[src/rtl/mul_share_ctrl_pkg.sv]
// mul_share_ctrl_pkg: shared FSM encoding, port ids and default sizes for the multiplier-sharing controller
package mul_share_ctrl_pkg;
    typedef enum logic [1:0] {
        S_IDLE   = 2'd0,
        S_LAUNCH = 2'd1,
        S_WAIT   = 2'd2,
        S_RESP   = 2'd3
    } state_e;
    localparam logic PORT0       = 1'b0;
    localparam logic PORT1       = 1'b1;
    localparam int   DEF_WIDTH   = 32;
    localparam int   DEF_TIMEOUT = 31;
endpackage

[src/rtl/mul_share_ctrl_if.sv]
// mul_share_ctrl_if: requester, response and core-side signals of the shared multiplier
interface mul_share_ctrl_if import mul_share_ctrl_pkg::*; #(parameter int WIDTH = DEF_WIDTH);
    logic               req0_valid, req0_ready, req1_valid, req1_ready;
    logic [WIDTH-1:0]   req0_a, req0_b, req1_a, req1_b;
    logic               rsp0_valid, rsp0_ready, rsp1_valid, rsp1_ready;
    logic [2*WIDTH-1:0] rsp_data;
    logic               rsp_err;
    logic               mul_start, mul_done;
    logic [WIDTH-1:0]   mul_a, mul_b;
    logic [2*WIDTH-1:0] mul_p;
    logic               busy, err_timeout;
    modport slave (
        input  req0_valid, req0_a, req0_b, req1_valid, req1_a, req1_b,
        input  rsp0_ready, rsp1_ready, mul_done, mul_p,
        output req0_ready, req1_ready, rsp0_valid, rsp1_valid, rsp_data, rsp_err,
        output mul_start, mul_a, mul_b, busy, err_timeout
    );
    modport master (
        output req0_valid, req0_a, req0_b, req1_valid, req1_a, req1_b,
        output rsp0_ready, rsp1_ready, mul_done, mul_p,
        input  req0_ready, req1_ready, rsp0_valid, rsp1_valid, rsp_data, rsp_err,
        input  mul_start, mul_a, mul_b, busy, err_timeout
    );
endinterface

[src/rtl/mul_share_ctrl_rr_arb2.sv]
// mul_share_ctrl_rr_arb2: two-way round-robin grant favouring the port not served last
module mul_share_ctrl_rr_arb2 import mul_share_ctrl_pkg::*; (
    input  logic valid0_i,
    input  logic valid1_i,
    input  logic last_i,
    output logic gnt_valid_o,
    output logic gnt_o
);
    // lone requester wins; on contention the port that was not granted last wins
    always_comb begin
        gnt_valid_o = valid0_i | valid1_i;
        gnt_o       = (valid0_i & valid1_i) ? ~last_i : (valid1_i ? PORT1 : PORT0);
    end
endmodule

[src/rtl/mul_share_ctrl.sv]
// mul_share_ctrl: round-robin sharing of one multi-cycle signed multiplier core between two requesters
module mul_share_ctrl import mul_share_ctrl_pkg::*; #(
    parameter int WIDTH   = DEF_WIDTH,
    parameter int TIMEOUT = DEF_TIMEOUT
) (
    input  logic            clk,
    input  logic            rst_n,
    mul_share_ctrl_if.slave bus
);
    localparam int CW = $clog2(TIMEOUT + 1);
    state_e             state_q;
    logic               owner_q, last_q, start_q, busy_q, rv0_q, rv1_q, err_q, to_q;
    logic [CW-1:0]      cnt_q;
    logic [WIDTH-1:0]   a_q, b_q;
    logic [2*WIDTH-1:0] data_q;
    logic               gnt_valid, gnt, idle, rsp_ack;

    mul_share_ctrl_rr_arb2 u_arb (
        .valid0_i    (bus.req0_valid),
        .valid1_i    (bus.req1_valid),
        .last_i      (last_q),
        .gnt_valid_o (gnt_valid),
        .gnt_o       (gnt)
    );

    // requests are offered only in IDLE; the owner's ready closes the response
    always_comb begin
        idle           = state_q == S_IDLE;
        bus.req0_ready = idle & gnt_valid & (gnt == PORT0);
        bus.req1_ready = idle & gnt_valid & (gnt == PORT1);
        rsp_ack        = owner_q ? bus.rsp1_ready : bus.rsp0_ready;
    end

    assign bus.rsp0_valid  = rv0_q;
    assign bus.rsp1_valid  = rv1_q;
    assign bus.rsp_data    = data_q;
    assign bus.rsp_err     = err_q;
    assign bus.mul_start   = start_q;
    assign bus.mul_a       = a_q;
    assign bus.mul_b       = b_q;
    assign bus.busy        = busy_q;
    assign bus.err_timeout = to_q;

    // transaction FSM: accept, pulse the core, wait with watchdog, hold the response until taken
    always_ff @(posedge clk) begin
        if (!rst_n) begin
            state_q <= S_IDLE;
            owner_q <= PORT0;
            last_q  <= PORT1;
            start_q <= 1'b0;
            busy_q  <= 1'b0;
            rv0_q   <= 1'b0;
            rv1_q   <= 1'b0;
            err_q   <= 1'b0;
            to_q    <= 1'b0;
            cnt_q   <= '0;
            a_q     <= '0;
            b_q     <= '0;
            data_q  <= '0;
        end else begin
            case (state_q)
                S_IDLE: if (gnt_valid) begin
                    a_q     <= gnt ? bus.req1_a : bus.req0_a;
                    b_q     <= gnt ? bus.req1_b : bus.req0_b;
                    owner_q <= gnt;
                    last_q  <= gnt;
                    start_q <= 1'b1;
                    busy_q  <= 1'b1;
                    state_q <= S_LAUNCH;
                end
                S_LAUNCH: begin
                    start_q <= 1'b0;
                    cnt_q   <= '0;
                    state_q <= S_WAIT;
                end
                S_WAIT: if (bus.mul_done) begin
                    data_q  <= bus.mul_p;
                    err_q   <= 1'b0;
                    rv0_q   <= ~owner_q;
                    rv1_q   <= owner_q;
                    state_q <= S_RESP;
                end else if (cnt_q == CW'(TIMEOUT - 1)) begin
                    data_q  <= '0;
                    err_q   <= 1'b1;
                    to_q    <= 1'b1;
                    rv0_q   <= ~owner_q;
                    rv1_q   <= owner_q;
                    state_q <= S_RESP;
                end else begin
                    cnt_q <= cnt_q + CW'(1);
                end
                S_RESP: if (rsp_ack) begin
                    rv0_q   <= 1'b0;
                    rv1_q   <= 1'b0;
                    busy_q  <= 1'b0;
                    state_q <= S_IDLE;
                end
                default: state_q <= S_IDLE;
            endcase
        end
    end
endmodule

[src/flat_wrapper.sv]
// flat-port wrapper written by rule: the top's interface ports become plain ports
module mul_share_ctrl_flat import mul_share_ctrl_pkg::*;
#(
    parameter int WIDTH   = DEF_WIDTH,
    parameter int TIMEOUT = DEF_TIMEOUT
)
  (clk, rst_n, bus_req0_valid, bus_req0_a, bus_req0_b, bus_req1_valid, bus_req1_a, bus_req1_b, bus_rsp0_ready, bus_rsp1_ready, bus_mul_done, bus_mul_p, bus_req0_ready, bus_req1_ready, bus_rsp0_valid, bus_rsp1_valid, bus_rsp_data, bus_rsp_err, bus_mul_start, bus_mul_a, bus_mul_b, bus_busy, bus_err_timeout);
  mul_share_ctrl_if #(.WIDTH(WIDTH)) bus_i ();
  input  logic clk;
  input  logic rst_n;
  input wire logic [$bits(bus_i.req0_valid)-1:0] bus_req0_valid;
  input wire logic [$bits(bus_i.req0_a)-1:0] bus_req0_a;
  input wire logic [$bits(bus_i.req0_b)-1:0] bus_req0_b;
  input wire logic [$bits(bus_i.req1_valid)-1:0] bus_req1_valid;
  input wire logic [$bits(bus_i.req1_a)-1:0] bus_req1_a;
  input wire logic [$bits(bus_i.req1_b)-1:0] bus_req1_b;
  input wire logic [$bits(bus_i.rsp0_ready)-1:0] bus_rsp0_ready;
  input wire logic [$bits(bus_i.rsp1_ready)-1:0] bus_rsp1_ready;
  input wire logic [$bits(bus_i.mul_done)-1:0] bus_mul_done;
  input wire logic [$bits(bus_i.mul_p)-1:0] bus_mul_p;
  output wire logic [$bits(bus_i.req0_ready)-1:0] bus_req0_ready;
  output wire logic [$bits(bus_i.req1_ready)-1:0] bus_req1_ready;
  output wire logic [$bits(bus_i.rsp0_valid)-1:0] bus_rsp0_valid;
  output wire logic [$bits(bus_i.rsp1_valid)-1:0] bus_rsp1_valid;
  output wire logic [$bits(bus_i.rsp_data)-1:0] bus_rsp_data;
  output wire logic [$bits(bus_i.rsp_err)-1:0] bus_rsp_err;
  output wire logic [$bits(bus_i.mul_start)-1:0] bus_mul_start;
  output wire logic [$bits(bus_i.mul_a)-1:0] bus_mul_a;
  output wire logic [$bits(bus_i.mul_b)-1:0] bus_mul_b;
  output wire logic [$bits(bus_i.busy)-1:0] bus_busy;
  output wire logic [$bits(bus_i.err_timeout)-1:0] bus_err_timeout;
  assign bus_i.req0_valid = bus_req0_valid;
  assign bus_i.req0_a = bus_req0_a;
  assign bus_i.req0_b = bus_req0_b;
  assign bus_i.req1_valid = bus_req1_valid;
  assign bus_i.req1_a = bus_req1_a;
  assign bus_i.req1_b = bus_req1_b;
  assign bus_i.rsp0_ready = bus_rsp0_ready;
  assign bus_i.rsp1_ready = bus_rsp1_ready;
  assign bus_i.mul_done = bus_mul_done;
  assign bus_i.mul_p = bus_mul_p;
  assign bus_req0_ready = bus_i.req0_ready;
  assign bus_req1_ready = bus_i.req1_ready;
  assign bus_rsp0_valid = bus_i.rsp0_valid;
  assign bus_rsp1_valid = bus_i.rsp1_valid;
  assign bus_rsp_data = bus_i.rsp_data;
  assign bus_rsp_err = bus_i.rsp_err;
  assign bus_mul_start = bus_i.mul_start;
  assign bus_mul_a = bus_i.mul_a;
  assign bus_mul_b = bus_i.mul_b;
  assign bus_busy = bus_i.busy;
  assign bus_err_timeout = bus_i.err_timeout;
  mul_share_ctrl #(.WIDTH(WIDTH), .TIMEOUT(TIMEOUT)) u_core (.clk(clk), .rst_n(rst_n), .bus(bus_i));
endmodule
[config.mk]
export PLATFORM = ihp-sg13g2
export DESIGN_NAME = mul_share_ctrl_flat
export DESIGN_NICKNAME = d
export VERILOG_FILES = /design/src/rtl/mul_share_ctrl_pkg.sv /design/src/rtl/mul_share_ctrl_if.sv /design/src/rtl/mul_share_ctrl_rr_arb2.sv /design/src/rtl/mul_share_ctrl.sv /design/src/flat_wrapper.sv
export SDC_FILE = /design/constraint.sdc
export NUM_CORES = 1
export LEC_CHECK = 0
export ABC_CLOCK_PERIOD_IN_PS = 2800
export BUFFER_PORTS_ARGS = -buffer_cell sg13g2_buf_2
export CAP_MARGIN = 15
export CORE_MARGIN = 20
export CORE_UTILIZATION = 45
export DETAILED_ROUTE_END_ITERATION = 16
export PLACE_DENSITY = 0.81
export REMOVE_ABC_BUFFERS = 1
export SYNTH_ARGS = -nofsm -noshare
export SYNTH_HDL_FRONTEND = slang
export SYNTH_SLANG_ARGS = --single-unit
[constraint.sdc]
create_clock -name clk -period 2.8 [get_ports clk]
set_input_delay 0.56 -clock clk [delete_from_list [all_inputs] [get_ports clk]]
set_output_delay 0.56 -clock clk [all_outputs]
set_load 0.005 [all_outputs]
==> impl_metrics.ini, run 1 <==
[critical_path]
crit_chain = buf_1 > nor2_2 > and3_1 > buf_2
cpPeakStageDelay_ns = 0.31
reg2reg_depth = 8
endpoint_kind = primary output
crit_required_ns = 2.24
timing.rr.start = u_core.state_q[1]
crit_type = reg -> out
crit_cells = 4
r2r_slack_ns = 1.10
endpoint = bus_req0_ready
r2r_end = u_core.bus.mul_b[10]
crit_start = u_core.state_q[1]
cp.arrival_ns = 1.31
cp_num_buf_inv = 2
cp_top_family = simple AND/OR/NAND/NOR gates
crit_path_start_kind = flop
crit_path_max_fanout = 8
cpMaxStageDelayCell = and3_1

[finish]
utilization_pct = 68.9
num_antenna_cells = 0
fin_area_um2 = 17100
synthToLayoutAreaGrowth_pct = 47.5
drive_gt1_share_pct = 33.6
final_nets = 1345
stdcell_count = 1159

[sta]
finalSetupViolCount = 0
drv_slew = 0
relSlewSlack_pct = 76.5
tns_ns = 0
drv_fanout = 1
max_freq_ghz = 0.534
whs_ns = 0.291
skew_ns = 0.00573
hold_viol_final = 0
rsz0062_at_grt = false
post-route-min-period_ns = 1.87
setup_ws_ns = 0.928
tightestPinTransition_ns = 0.590
period_share_pct = 66.9

[route]
viasPerCell = 5.36
wl_per_cell_um = 28.5
totalWireLength_um = 33100
vias = 6216
drtPass1Iterations = 5
ant_nets = 0
drtIter0Drc = 402
drc = 0

[synth]
syn_inst = 601
synth_top_area_share_pct = 60.4
synth_area_leaders = dfrbpq_1 60%, a21o_1 7.2%, a22oi_1 6.3%
ys_ff_latch = 143
ys.flop_type = dfrbpq_1
yosysTopAreaCell = dfrbpq_1
ys_warn_count = 1
netlist_area_um2 = 11600
yosys-top-cells-count = 143 x dfrbpq_1, 71 x a21oi_1, 71 x nand2_1, 69 x and2_1, 67 x a22oi_1
synth_cell_type_count = 30
yosysSeqAreaShare_pct = 60.4
yosysMostFrequentCell = dfrbpq_1
syn_area_per_cell_um2 = 19.3

[cts]
cts_tree = built
postCtsSetupBuffers = 0
htreeDepth = 5
cts_resized = 0
clkLatencyLatePin_ns = 0.37
clk_pin_slew_ns = 0.02
cts_sinks = 143
clk_path_buf_depth = 3
hold_buffers = 0
root_buffer = buf_8
numCtsBuffers = 49

[global_routing]
grt_pass1_wl_um = 47300
track_usage_pct = 10.7
grt_overflow = 0
antenna_found_initial = 0
grt_pass1_vias = 6314
grt_max_degree = 17

[placed_design]
place_area_um2 = 15500
dp_slack_ns = 0.875
hpwl_um = 27400
finalWeightedCongestion = 0.583
place_inst = 1095
port_buffers = 334

[hold_path]
hold_path_class = reg -> reg

[power_and_ir_drop]
ir_worst_vdd_uv = 5060
combPwrFrac_pct = 9.0
p_int_mw = 4.92
power_mw = 5.99
p_seq_share_pct = 50.3
clkPwrFrac_pct = 40.7
p_leak_nw = 614
power_density_nw_per_um2 = 350
switching_share_pct = 17.9
power.switching_mw = 1.07

[floorplan]
core_um2 = 24800
n_tap_cell = 0
io_pins = 335
die-height_um = 201
start_util_pct = 46.7
dieArea_um2 = 40200
core.rowCount = 41
dieWidth_um = 201

[outcome]
violations = max-fanout violations
status = finished, violations left

[run]
maxCapViolCount = 0
-- registers in the layout, summed over array words and instances, names as in the netlist --
signal,count
u_core.last_q,1
u_core.owner_q,1
u_core.cnt_q,5
u_core.bus.mul_start,1
u_core.bus.rsp_data,64
u_core.bus.err_timeout,1
u_core.bus.mul_a,32
u_core.bus.busy,1
u_core.bus.mul_b,32
u_core.bus.rsp0_valid,1
u_core.bus.rsp_err,1
u_core.bus.rsp1_valid,1
u_core.state_q,2
-- area by class of cell --
| cell class | instances | area, um2 |
|---|---|---|
| fill | 1164 | 7740 |
| sequential | 143 | 7010 |
| multi-input combinational | 400 | 3900 |
| timing repair buffer | 401 | 3540 |
| clock buffer | 49 | 1500 |
| tie | 143 | 1040 |
| clock inverter | 15 | 81.6 |
| inverter | 8 | 43.5 |
-- worst min-delay path: cells and delay by family (launching register included) --
| kind | cells | cell delay, ns |
|---|---|---|
| AOI/OAI and AO/OA | 1 | 0.05 |
| and+or+nand+nor | 1 | 0.04 |
| DFF | 1 | 0.17 |
-- kinds of logic after synthesis --
group / after synthesis / share of synthesized area [%]
AOI/OAI and AO/OA: 217 / 20.2
and+or+nand+nor: 182 / 13.2
DFF: 143 / 60.4
buffers and inverters: 57 / 5.93
muxes: 1 / 0.156
other: 1 / 0.0626
-- how the worst min path moves through the flow --
stage                            startpoint                       to  slack, ns  cells after the start
finish                u_core.bus.rsp1_valid    u_core.bus.rsp1_valid       0.29                      2
global route        u_core.bus.rsp_data[42]  u_core.bus.rsp_data[42]       0.31                      1
global placement      u_core.bus.rsp1_valid    u_core.bus.rsp1_valid       0.29                      2
CTS                   u_core.bus.rsp1_valid    u_core.bus.rsp1_valid       0.29                      2
floorplan             u_core.bus.rsp0_valid    u_core.bus.rsp0_valid       0.28                      2
detailed placement    u_core.bus.rsp1_valid    u_core.bus.rsp1_valid       0.29                      2
-- cells in the final DEF, fill, tap and decap left out, drive strengths merged, types with 15 or more instances in the layout --
master  count
nand2      71
a21o       66
dfrbpq    143
inv        23
tiehi     143
a21oi      72
nor2       15
buf       450
a22oi      67
and2       69
-- power by group through the flow --
stage | sequential (mW) | clock (mW) | combinational, mW
2_1_floorplan | 3.03 | 0 | 0.221
3_3_place_gp | 3.03 | 0 | 0.524
3_5_place_dp | 3.04 | 0 | 0.534
4_1_cts | 3.01 | 2.46 | 0.537
5_1_grt | 3.02 | 2.56 | 0.596
6_report | 3.01 | 2.44 | 0.542
-- per-layer routing --
metal   vias up  global-route usage (%)  routed length (um)
Metal4        0                  0.0889                1420
Metal5        -                       0                   0
Metal1     3185                       -                   -
Metal2     2861                    30.6               19600
Metal3      170                    14.1               12000
(Power assumes the default switching activity.)
==> run 2, diff against run 1 <==
- ABC_CLOCK_PERIOD_IN_PS: 2800 -> 1700
- CORE_UTILIZATION: 45 -> 43
- clock period: 2.8 -> 1.7 ns (I/O delays scaled with it)
==> run 2 against run 1 <==
The flow still finishes with violations (max-fanout violations). Clock power grew 64%. Die area grew 3.7%. Register-to-register slack lost 0.88 ns. Critical path depth shrank 1. Final area grew 1.1%. Clock skew shrank 0.0016 ns. Global-route usage shrank 0.45 points. Via count shrank 1.9%. Sequential power grew 65%. Clock-buffer cell count is the same.
==> impl_metrics.ini, run 2 (synthesized netlist as in run 1, its figures left out) <==
[sta]
drv_fanout = 1
finalSetupViolCount = 0
drv_slew = 0
skew_ns = 0.00414
setup_ws_ns = 0.159
relSlewSlack_pct = 87.4
tightestPinTransition_ns = 0.317
max_freq_ghz = 0.649
rsz0062_at_grt = false
period_share_pct = 90.7
post-route-min-period_ns = 1.54
hold_viol_final = 0
whs_ns = 0.145

[placed_design]
dp_slack_ns = 0.0849
port_buffers = 334
place_area_um2 = 15700
finalWeightedCongestion = 0.594
hpwl_um = 27300

[finish]
num_antenna_cells = 0
final_nets = 1359
utilization_pct = 66.6
fin_area_um2 = 17300
drive_gt1_share_pct = 34.6
layout_commonest_cell = buf_2
synthToLayoutAreaGrowth_pct = 49.1
mostFrequentLayoutCells = 344 x buf_2, 143 x dfrbpq_1, 143 x tiehi
largest_reg_flops = 64

[critical_path]
cp_top_family = simple AND/OR/NAND/NOR gates
endpoint_kind = primary output
crit_path_max_fanout = 8
crit_type = reg -> out
crit_path_start_kind = flop
cp_num_buf_inv = 1
cpMaxStageDelayCell = and3_1
cpPeakStageDelay_ns = 0.30
cp.arrival_ns = 1.20
crit_required_ns = 1.36
crit_chain = nor2_2 > and3_1 > buf_2

[floorplan]
n_tap_cell = 0
die-height_um = 204
dieArea_um2 = 41700
core.rowCount = 42
dieWidth_um = 204
io_pins = 335
core_um2 = 26000
start_util_pct = 44.6

[cts]
hold_buffers = 0
cts_sinks = 143
clk_path_buf_depth = 3
root_buffer = buf_8
postCtsSetupBuffers = 0
cts_resized = 0
numCtsBuffers = 49
clkLatencyLatePin_ns = 0.37
clk_pin_slew_ns = 0.02
htreeDepth = 5
cts_tree = built

[route]
drtIter0Drc = 314
wl_metal3_um = 12100
vias = 6097
wl_metal2_um = 19700
route.metal4.wl_um = 1110
wl_per_cell_um = 28.1
totalWireLength_um = 33000
drc = 0
drtPass1Iterations = 4
viasPerCell = 5.20
ant_nets = 0

[global_routing]
grt_max_degree = 17
grt_overflow = 0
antenna_found_initial = 0
track_usage_pct = 10.3
grt_pass1_vias = 6333
grt_pass1_wl_um = 47800

[outcome]
violations = max-fanout violations
status = finished, violations left

[run]
maxCapViolCount = 0

[power_and_ir_drop]
power_mw = 9.89
power_density_nw_per_um2 = 572
p_leak_nw = 666
ir_worst_vdd_uv = 13800

[hold_path]
hold_path_class = in -> reg
## run 2: final cells by class
type / count / area (um2)
clock buffer: 49 / 1500
sequential: 143 / 7010
fill: 1297 / 8690
timing repair buffer: 415 / 3730
clock inverter: 15 / 81.6
tie: 143 / 1040
multi-input combinational: 400 / 3900
inverter: 8 / 43.5
## run 2: worst paths after layout
kind	slack, ns	cells past startpoint	start	endpoint
worst max-delay path	0.16	3	u_core.state_q[0]	bus_req1_ready
worst min-delay path	0.14	3	bus_req0_b[27]	u_core.bus.mul_b[27]
worst max register to register	0.22	7	u_core.state_q[0]	u_core.bus.rsp_data[25]
worst min register to register	0.29	2	u_core.bus.rsp0_valid	u_core.bus.rsp0_valid
## run 2: power by group
group	total [mW]	switching (mW)	internal, mW
clock network	4.00	1.19	2.81
logic	0.930	0.484	0.446
registers	4.96	0.0879	4.88
total	9.89	1.76	8.13
## run 2: layer usage
layer   vias up  part of all wire (%)  GRT usage, %
Metal1     3212                     -             -
Metal2     2743                    60          28.9
Metal3      142                    37          13.8
Metal4        0                   3.4         0.148
Metal5        -                     0             0
## run 2: metrics by stage
stage          std cells  TNS [ns]
2_1_floorplan        694    -91.79
3_3_place_gp        1107         0
3_5_place_dp        1109         0
4_1_cts             1173         0
5_1_grt             1173         0
6_report            1173         0
## run 2: worst register-to-register path: stages, from the launching register on
cell and delay [ns]:
dfrbpq_1 0.24, nand2b_1 0.16, nor3_1 0.29, buf_2 0.20
buf_4 0.12, buf_1 0.16, and2_1 0.13, a21o_1 0.07
==> run 3, diff against run 2 <==
- ABC_AREA: not set -> 1
- CORE_UTILIZATION: 43 -> 44
- PLACE_DENSITY: 0.81 -> 0.82
==> run 3 against run 2 <==
The run still ends with max-fanout violations unresolved. First-iteration DRC count is 26% higher. Setup slack better by 0.043 ns. Die area increased by 0.73%. Final area is 2.3% higher. Sequential power is essentially flat. Cell count grew 6.9%. Total power grew 0.70%. Synthesized cell count rose by 12%. Wire length up 3.2%. Largest cell class unchanged. Highest routed layer is now Metal5.
==> impl_metrics.ini, run 3 <==
[cts]
numCtsBuffers = 49
clk_path_buf_depth = 3
hold_buffers = 0
clkLatencyLatePin_ns = 0.37
postCtsSetupBuffers = 0
cts_resized = 0
cts_sinks = 143
cts_tree = built
htreeDepth = 5
clk_pin_slew_ns = 0.03
root_buffer = buf_8

[placed_design]
finalWeightedCongestion = 0.657
dp_slack_ns = 0.274
place_area_um2 = 16100
hpwl_um = 27900
port_buffers = 334

[synth]
synth_comb_area_leader = compound AO/OA/AOI/OAI gates
yosysSeqAreaShare_pct = 58.5
ys_warn_count = 1
yosysMostFrequentCell = nand2_1
synth_mux_area_share_pct = 0
syn_inst = 673
yosys-top-cells-count = 153 x nand2_1, 143 x dfrbpq_1, 117 x a21oi_1, 70 x nand3_1, 64 x a22oi_1
synth_cell_type_count = 23
yosys.area_share.simple_pct = 16.5
synth-xor-area-share_pct = 0
synth_area_leaders = dfrbpq_1 59%, nand2_1 9.3%, a21oi_1 8.9%
ys.flop_type = dfrbpq_1
yosysTopAreaCell = dfrbpq_1
netlist_area_um2 = 12000
synth_top_area_share_pct = 58.5
syn_area_per_cell_um2 = 17.8
ys_ff_latch = 143
synth_compound_area_share_pct = 17.6

[floorplan]
core_um2 = 26100
io_pins = 335
n_tap_cell = 0
core.rowCount = 42
die-height_um = 205
start_util_pct = 45.8
dieWidth_um = 205
dieArea_um2 = 42000

[finish]
drive_gt1_share_pct = 34.6
mostFrequentLayoutCells = 343 x buf_2, 153 x nand2_1, 143 x dfrbpq_1, 143 x tiehi, 117 x a21oi_1
synthToLayoutAreaGrowth_pct = 47.8
final_nets = 1440
fin_area_um2 = 17700
layout_commonest_cell = buf_2
num_antenna_cells = 0
largest_reg_flops = 64

[route]
drtIter0Drc = 395
drc = 0
route.metal4.wl_um = 712
viasPerCell = 5.30
wl_per_cell_um = 27.2
totalWireLength_um = 34100
ant_nets = 0
drtPass1Iterations = 4
wl_metal2_um = 15500
vias = 6641
wl_metal3_um = 17800

[sta]
period_share_pct = 88.2
drv_fanout = 1
tightestPinTransition_ns = 0.270
post-route-min-period_ns = 1.50
hold_viol_final = 0
relSlewSlack_pct = 89.2
setup_ws_ns = 0.201
finalSetupViolCount = 0
max_freq_ghz = 0.667
skew_ns = 0.00499
tns_ns = 0
drv_slew = 0
rsz0062_at_grt = false

[critical_path]
endpoint_kind = primary output
crit_required_ns = 1.36
crit_path_max_fanout = 7
crit_path_start_kind = flop
crit_type = reg -> out
cp.arrival_ns = 1.16

[outcome]
status = finished, violations left
violations = max-fanout violations

[power_and_ir_drop]
power_mw = 9.96
p_leak_nw = 651
ir_worst_vdd_uv = 10100
power_density_nw_per_um2 = 563

[global_routing]
grt_overflow = 0
grt_max_degree = 17
grt_pass1_wl_um = 50000
grt_pass1_vias = 7023
antenna_found_initial = 0
track_usage_pct = 10.6

[run]
maxCapViolCount = 0

[hold_path]
hold_path_class = in -> reg
-- run 3: routing by layer --
| metal | global-route usage (%) | up-vias | part of all wire, % |
|---|---|---|---|
| Metal2 | 22.8 | 3018 | 46 |
| Metal4 | 0.0737 | 6 | 2.1 |
| Metal1 | - | 3476 | - |
| Metal3 | 19.8 | 141 | 52 |
| Metal5 | 0 | - | 0.15 |
-- run 3: through the flow --
step                instances  hold WS, ns  utilization [%]
floorplan                 755        0.264                -
global placement         1190        0.275             61.6
detailed placement       1190        0.293             61.6
CTS                      1254        0.124             67.7
global route             1254        0.122             67.7
finish                   1254        0.148             67.7
-- run 3: report_power, final --
part | internal (mW) | switching, mW | total, mW
Clock | 2.81 | 1.21 | 4.02
Combinational | 0.442 | 0.527 | 0.969
Sequential | 4.88 | 0.0914 | 4.97
Total | 8.13 | 1.83 | 9.96
-- run 3: worst paths after layout --
| check | startpoint | slack (ns) | cells after the start | to |
|---|---|---|---|---|
| min reg2reg | u_core.cnt_q[4] | 0.30 | 2 | u_core.cnt_q[4] |
| max | u_core.state_q[0] | 0.20 | 4 | bus_req0_ready |
| max reg2reg | u_core.state_q[0] | 0.39 | 7 | u_core.bus.mul_b[2] |
| min | bus_mul_p[2] | 0.15 | 3 | u_core.bus.rsp_data[2] |
-- run 3: cell type report --
class | count | area, um2
multi-input cells | 454 | 4090
repair buffers | 435 | 3890
clock buffers | 49 | 1500
tie cells | 143 | 1040
fillers | 1284 | 8440
clock inverters | 15 | 81.6
inverters | 15 | 87.1
flip-flops and latches | 143 | 7010
-- run 3: worst max-delay path, stage by stage, from the launching register on --
cell and delay (ns):
dfrbpq_1 0.22, nor2_2 0.09, o21ai_1 0.13, nor2b_2 0.21, buf_2 0.14
-- run 3: logic make-up (layout without fill, tap and decap cells) --
group | after synthesis | count (layout)
buffers and inverters | 75 | 514
other | 1 | 143
AO/OA/AOI/OAI | 207 | 207
flip-flops | 143 | 143
AND/OR/NAND/NOR | 247 | 247
